--- src/rtl/mult_share_arbiter.sv ---
// Round-robin sharing of one pipelined multiplier among NUM_REQ requesters, with a tag pipe
// and one-entry response buffer per requester. `define MSA_PERF_CNT_EN adds ops_done/stall_cycles.

module msa_lane #(
  parameter int WIDTH = 4
) (
  input  logic               clk,
  input  logic               rstn,
  input  logic               grant_i,
  input  logic               cap_i,
  input  logic               drop_i,
  input  logic               ack_i,
  input  logic [2*WIDTH-1:0] res_i,
  output logic               busy_o,
  output logic               rsp_valid_o,
  output logic [2*WIDTH-1:0] rsp_data_o
);
  logic               busy_q, busy_d, vld_q, vld_d, done;
  logic [2*WIDTH-1:0] data_q, data_d;

  always_comb begin
    done   = vld_q & ack_i;
    busy_d = busy_q;
    vld_d  = vld_q;
    data_d = data_q;
    if (grant_i)              busy_d = 1'b1;
    else if (done || drop_i)  busy_d = 1'b0;
    if (cap_i) begin
      vld_d  = 1'b1;
      data_d = res_i;
    end else if (done) begin
      vld_d  = 1'b0;
    end
  end

  always_ff @(posedge clk) begin
    if (rstn) begin
      busy_q <= 1'b0;
      vld_q  <= 1'b0;
      data_q <= '0;
    end else begin
      busy_q <= busy_d;
      vld_q  <= vld_d;
      data_q <= data_d;
    end
  end

  assign busy_o      = busy_q;
  assign rsp_valid_o = vld_q;
  assign rsp_data_o  = data_q;
endmodule

module mult_share_arbiter #(
  parameter int NUM_REQ = 4,
  parameter int WIDTH   = 4,
  parameter int LATENCY = 4,
  parameter int TAG_W   = 2
) (
  input  logic                       clk,
  input  logic                       rstn,
  input  logic [NUM_REQ-1:0]         req_valid,
  input  logic [NUM_REQ*WIDTH-1:0]   req_a,
  input  logic [NUM_REQ*WIDTH-1:0]   req_b,
  output logic [NUM_REQ-1:0]         req_ready,
  output logic [NUM_REQ-1:0]         rsp_valid,
  output logic [NUM_REQ*2*WIDTH-1:0] rsp_data,
  input  logic [NUM_REQ-1:0]         rsp_ack,
  output logic                       mul_data_rdy,
  output logic [WIDTH-1:0]           mul_mult1,
  output logic [WIDTH-1:0]           mul_mult2,
  input  logic                       mul_res_rdy,
  input  logic [2*WIDTH-1:0]         mul_res,
`ifdef MSA_PERF_CNT_EN
  output logic [15:0]                ops_done,
  output logic [15:0]                stall_cycles,
`endif
  output logic                       err
);
  localparam int STAGES = LATENCY;

  logic [NUM_REQ-1:0]              busy, elig, gnt, cap_vec, drop_vec;
  logic [TAG_W-1:0]                ptr_q, ptr_d, gnt_idx, tail_tag;
  logic [TAG_W:0]                  cand;
  // Stage 0 is the issue register itself; stage STAGES lines up with mul_res_rdy.
  logic [STAGES:0]                 vld_pipe_q, ghost_q;
  logic [STAGES:0][TAG_W-1:0]      tag_pipe_q;
  logic [WIDTH-1:0]                m1_q, m2_q;
  logic                            err_q, err_d;
  logic                            tail_v, stale, cap, drop, spurious;

  assign elig = req_valid & ~busy;

  always_comb begin
    gnt     = '0;
    gnt_idx = '0;
    cand    = '0;
    for (int k = 0; k < NUM_REQ; k++) begin
      cand = {1'b0, ptr_q} + (TAG_W+1)'(k);
      if (cand >= (TAG_W+1)'(NUM_REQ)) cand = cand - (TAG_W+1)'(NUM_REQ);
      if (!rstn && gnt == '0 && elig[cand[TAG_W-1:0]]) begin
        gnt[cand[TAG_W-1:0]] = 1'b1;
        gnt_idx              = cand[TAG_W-1:0];
      end
    end
  end

  always_comb begin
    ptr_d = ptr_q;
    if (gnt != '0)
      ptr_d = (gnt_idx == TAG_W'(NUM_REQ-1)) ? '0 : gnt_idx + TAG_W'(1);
  end

  assign tail_v   = vld_pipe_q[STAGES];
  assign tail_tag = tag_pipe_q[STAGES];
  assign stale    = ghost_q[STAGES];
  assign cap      = tail_v & mul_res_rdy;
  assign drop     = tail_v & ~mul_res_rdy;
  assign spurious = mul_res_rdy & ~tail_v & ~stale;
  assign err_d    = err_q | drop | spurious;

  always_ff @(posedge clk) begin
    // Shadow of operations discarded by reset, so their late results are ignored silently.
    ghost_q[0] <= 1'b0;
    for (int k = 1; k <= STAGES; k++)
      ghost_q[k] <= ghost_q[k-1] | (rstn & vld_pipe_q[k-1]);
    if (rstn) begin
      ptr_q      <= '0;
      vld_pipe_q <= '0;
      tag_pipe_q <= '0;
      m1_q       <= '0;
      m2_q       <= '0;
      err_q      <= 1'b0;
    end else begin
      ptr_q      <= ptr_d;
      err_q      <= err_d;
      vld_pipe_q <= {vld_pipe_q[STAGES-1:0], |gnt};
      tag_pipe_q <= {tag_pipe_q[STAGES-1:0], gnt_idx};
      if (gnt != '0) begin
        m1_q <= req_a[int'(gnt_idx)*WIDTH +: WIDTH];
        m2_q <= req_b[int'(gnt_idx)*WIDTH +: WIDTH];
      end
    end
  end

  for (genvar i = 0; i < NUM_REQ; i++) begin : g_lane
    assign cap_vec[i]  = cap  && (tail_tag == TAG_W'(i));
    assign drop_vec[i] = drop && (tail_tag == TAG_W'(i));
    msa_lane #(.WIDTH(WIDTH)) u_lane (
      .clk         (clk),
      .rstn        (rstn),
      .grant_i     (gnt[i]),
      .cap_i       (cap_vec[i]),
      .drop_i      (drop_vec[i]),
      .ack_i       (rsp_ack[i]),
      .res_i       (mul_res),
      .busy_o      (busy[i]),
      .rsp_valid_o (rsp_valid[i]),
      .rsp_data_o  (rsp_data[i*2*WIDTH +: 2*WIDTH])
    );
  end

  assign req_ready    = gnt;
  assign mul_data_rdy = vld_pipe_q[0];
  assign mul_mult1    = m1_q;
  assign mul_mult2    = m2_q;
  assign err          = err_q;

`ifdef MSA_PERF_CNT_EN
  logic [15:0] ops_q, stall_q;
  always_ff @(posedge clk) begin
    if (rstn) begin
      ops_q   <= '0;
      stall_q <= '0;
    end else begin
      if (cap) ops_q <= ops_q + 16'd1;
      if (req_valid != '0 && gnt == '0 && stall_q != 16'hFFFF) stall_q <= stall_q + 16'd1;
    end
  end
  assign ops_done     = ops_q;
  assign stall_cycles = stall_q;
`endif
endmodule

--- config.mk ---
export PLATFORM = asap7
export DESIGN_NAME = mult_share_arbiter
export DESIGN_NICKNAME = d
export VERILOG_FILES = /design/src/rtl/mult_share_arbiter.sv
export SDC_FILE = /design/constraint.sdc
export NUM_CORES = 1
export LEC_CHECK = 0
export BUFFER_PORTS_ARGS = -buffer_cell BUFx2_ASAP7_75t_R
export CAP_MARGIN = 20
export CORE_UTILIZATION = 40
export CORNER = BC
export DETAILED_ROUTE_END_ITERATION = 12
export PLACE_DENSITY_LB_ADDON = 0.05
export SLEW_MARGIN = 15
export SYNTH_ARGS = -nofsm -noshare
export SYNTH_HDL_FRONTEND = slang
export SYNTH_SLANG_ARGS = --single-unit
--- constraint.sdc ---
# times in ps, capacitances in fF
create_clock -name clk -period 380 [get_ports clk]
set_input_delay 19 -clock clk [delete_from_list [all_inputs] [get_ports clk]]
set_output_delay 19 -clock clk [all_outputs]
set_load 2 [all_outputs]
==> summary.md <==
| Metric | Value |
|---|---|
| Max-Cap Viols | `0` |
| Critical Path RT | `361 ps` |
| Worst skew pair latency | `46 ps` |
| Power density cells | `18200 mW/mm^2` |
| Synthesized cell area | `49.7 um^2` |
| Post-DP Area | `57.0 um^2` |
| Sequential area share after synthesis | `41.1%` |
| Starting Density | `41.5%` |
| Status | `finished clean` |
| P_leak | `35.7 nW` |
| CP endpoint kind | `output pin` |
| Post-layout instance area | `60.0 um^2` |
| Area delta synth->final | `20.8%` |
| Worst rel slew slack | `65.6%` |
| Library cells used by synthesis | `29` |
| GP Congestion | `0.565` |
| Top cells by area, synth | `DFFHQNx1, OA211x2, NAND2x1, AO221x1, INVx1` |
| Pre-CTS setup slack | `35.3 ps` |
| Critical path peak fanout | `14` |
| Total negative slack | `0 ps` |
| DRC | `0` |
| Vias post-DR | `3657` |
| Pre-antenna DRT Iters | `4` |
| Cell with the most instances after synthesis | `DFFHQNx1` |
| Avg WL per Cell | `1.87 um` |
| Core area | `120 um^2` |
| Fillers | `648` |
| Rows | `40` |
| Num CTS Buffers | `9` |
| Final worst slack | `12.7 ps` |
| Fin. Hold Viols | `0` |
| Critical Path Start Type | `register` |
| Vias per cell | `6.54` |
| Reg clk slew, reported paths | `17 ps` |
| CTS Sinks | `70` |
| Yosys reg bits | `70` |
| Antenna viol nets, final | `0` |
| Maximum vdd ir drop | `5020 uV` |
| Ant. Diodes | `0` |
| Die ar. | `173 um^2` |
| Period Utilization, post-route | `96.6%` |
| Worst slew pin tran | `110 ps` |
| Cell count after synthesis | `377` |
| Post-Syn Nets | `428` |
| Worst Clk Skew | `3.15 ps` |
| Top post-synthesis cells by count | `DFFHQNx1, INVx1, NAND2x1` |
| Number of DRC markers in iteration 0 | `64` |
| Syn avg cell area | `0.132 um^2` |
| Final Setup Violations | `0` |
| Total power | `1.09 mW` |
| Worst EP arrival | `348 ps` |
| Yosys top cell area share | `41.1%` |
| Main synth FF type | `DFFHQNx1` |
| Max Buffers Root-to-Sink | `2` |
| Final Critical Period | `367 ps` |
| RSZ-0062 raised after global routing | `no` |
| Routed WL | `1.04 mm` |
| IO Count | `101` |
| Ratio of cells with drive above 1 in the final layout | `44.5%` |
| YS warnings | `1` |
| Port bufs | `100` |
| Final Core Density | `50.2%` |
| Die height | `13.1 um` |
| DIE WIDTH | `13.1 um` |
| Total track usage | `7.33%` |
| Vias in the first global route | `3442` |
| CTS tree | `built` |
| H-tree levels | `3` |
| Root Driver | `BUFx4` |
| Hold Crit Class | `input port to register` |
| Post-synth top area cell | `DFFHQNx1` |
| First-pass GRT wire length | `1.67 mm` |
| Layout Nets | `526` |
| Post-synth ARST share | `0%` |
| Critical Setup Path Class | `register to output pin` |
| Detailed placement HPWL | `779 um` |
| Pins Over Slew Limit | `0` |
| Largest net degree at the start of global routing | `33` |
| Max Clock Freq | `2.72 GHz` |
| Total gr overflow | `0` |
[layout make-up]
type / instances / area [um^2] / area share [%]
Clock buffer: 13 / 1.66 / 2.77
Clock inverter: 2 / 0.146 / 0.243
Inverter: 55 / 2.46 / 4.11
Multi-Input combinational cell: 216 / 23.8 / 39.7
Sequential cell: 70 / 20.4 / 34.1
Tap cell: 80 / 2.33 / 3.89
Timing Repair Buffer: 123 / 9.13 / 15.2
[flip-flops by register name, indices dropped and copies added (netlist names)]
| register | cells |
|---|---|
| ptr_q | 2 |
| g_lane.u_lane.busy_o | 4 |
| mul_mult2 | 4 |
| mul_mult1 | 4 |
| ghost_q | 4 |
| err | 1 |
| tail_tag | 2 |
| g_lane.u_lane.rsp_data_o | 32 |
| vld_pipe_q | 5 |
| g_lane.u_lane.rsp_valid_o | 4 |
| tag_pipe_q | 8 |
[layer usage]
| layer | share of wire [%] | global-route usage, % | vias up | wire, um |
|---|---|---|---|---|
| M4 | 10 | 3.41 | 46 | 107 |
| M7 | 0 | 0 | - | 0 |
| M6 | 0 | 0 | 0 | 0 |
| M2 | 40 | 16.0 | 1886 | 417 |
| M3 | 46 | 13.8 | 227 | 478 |
| M5 | 3.8 | 2.89 | 0 | 40 |
| M1 | - | - | 1498 | - |
[worst max-delay path: stages (launching register included)]
cell and delay [ps]:
DFFHQNx2 58, AND2x2 24, AO32x1 26, OR3x1 27, OR4x2 41, NAND2x1 13, AO32x1 40, INVx2 28
AND2x2 26, BUFx2 16
[worst paths after layout]
| kind | endpoint | cells past startpoint | start | slack, ps |
|---|---|---|---|---|
| worst max-delay path | req_ready[1] | 9 | ptr_q[0] | 13 |
| worst min-delay path | mul_mult2[1] | 3 | req_b[13] | 4 |
| worst min register to register | tail_tag[1] | 1 | tag_pipe_q[7] | 30 |
| worst max register to register | mul_mult2[2] | 9 | ptr_q[0] | 50 |
[logic make-up after synthesis]
family | after synthesis | share of synthesized area, %
flip-flops | 70 | 41.1
buffers and inverters | 91 | 10.9
AO/OA/AOI/OAI | 91 | 25.0
AND/OR/NAND/NOR | 125 | 23.0
[per-stage QoR]
| step | hold WS (ps) | cells |
|---|---|---|
| detailed placement | 30.6 | 529 |
| CTS | 2.96 | 556 |
| global route | 1.74 | 559 |
| finish | 4.46 | 559 |
| global placement | 30.3 | 529 |
| floorplan | 28.1 | 377 |
[what timing repair did]
item / in CTS / in global routing
hold buffers: 12 / 0
setup buffers: 0 / 3
resized for setup: 1 / 0
setup endpoints to repair: 2 / 2
hold endpoints to repair: 37 / 0
[cells in the final DEF (no fill, tap or decap)]
| cell | Yosys | routed |
|---|---|---|
| AND2x2 | 10 | 10 |
| AND3x1 | 25 | 25 |
| AND4x1 | 5 | 5 |
| AND5x1 | 8 | 8 |
| AO21x1 | 1 | 1 |
| AO21x2 | 1 | 1 |
| AO221x1 | 16 | 16 |
| AO31x2 | 9 | 9 |
| AO32x1 | 3 | 3 |
| AOI211x1 | 5 | 5 |
| AOI221x1 | 1 | 1 |
| BUFx2 | 29 | 113 |
| BUFx24 | 0 | 1 |
| BUFx3 | 5 | 11 |
| BUFx4 | 0 | 9 |
| BUFx4f | 0 | 2 |
| DFFHQNx1 | 70 | 69 |
| DFFHQNx2 | 0 | 1 |
| INVx1 | 53 | 53 |
| INVx2 | 1 | 1 |
| INVx3 | 0 | 2 |
| INVx4 | 1 | 1 |
| NAND2x1 | 40 | 40 |
| NOR2x1 | 20 | 20 |
| NOR3x1 | 2 | 2 |
| OA211x2 | 37 | 37 |
| OA21x2 | 12 | 12 |
| OA31x2 | 1 | 1 |
| OAI21x1 | 5 | 5 |
| OR3x1 | 13 | 13 |
| OR3x2 | 1 | 1 |
| OR4x2 | 1 | 1 |
[power breakdown]
part           switching, mW  internal, mW
clock network         0.0977         0.110
registers             0.0277         0.365
logic                  0.254         0.238
No activity file was read; power rests on OpenSTA's default activity.
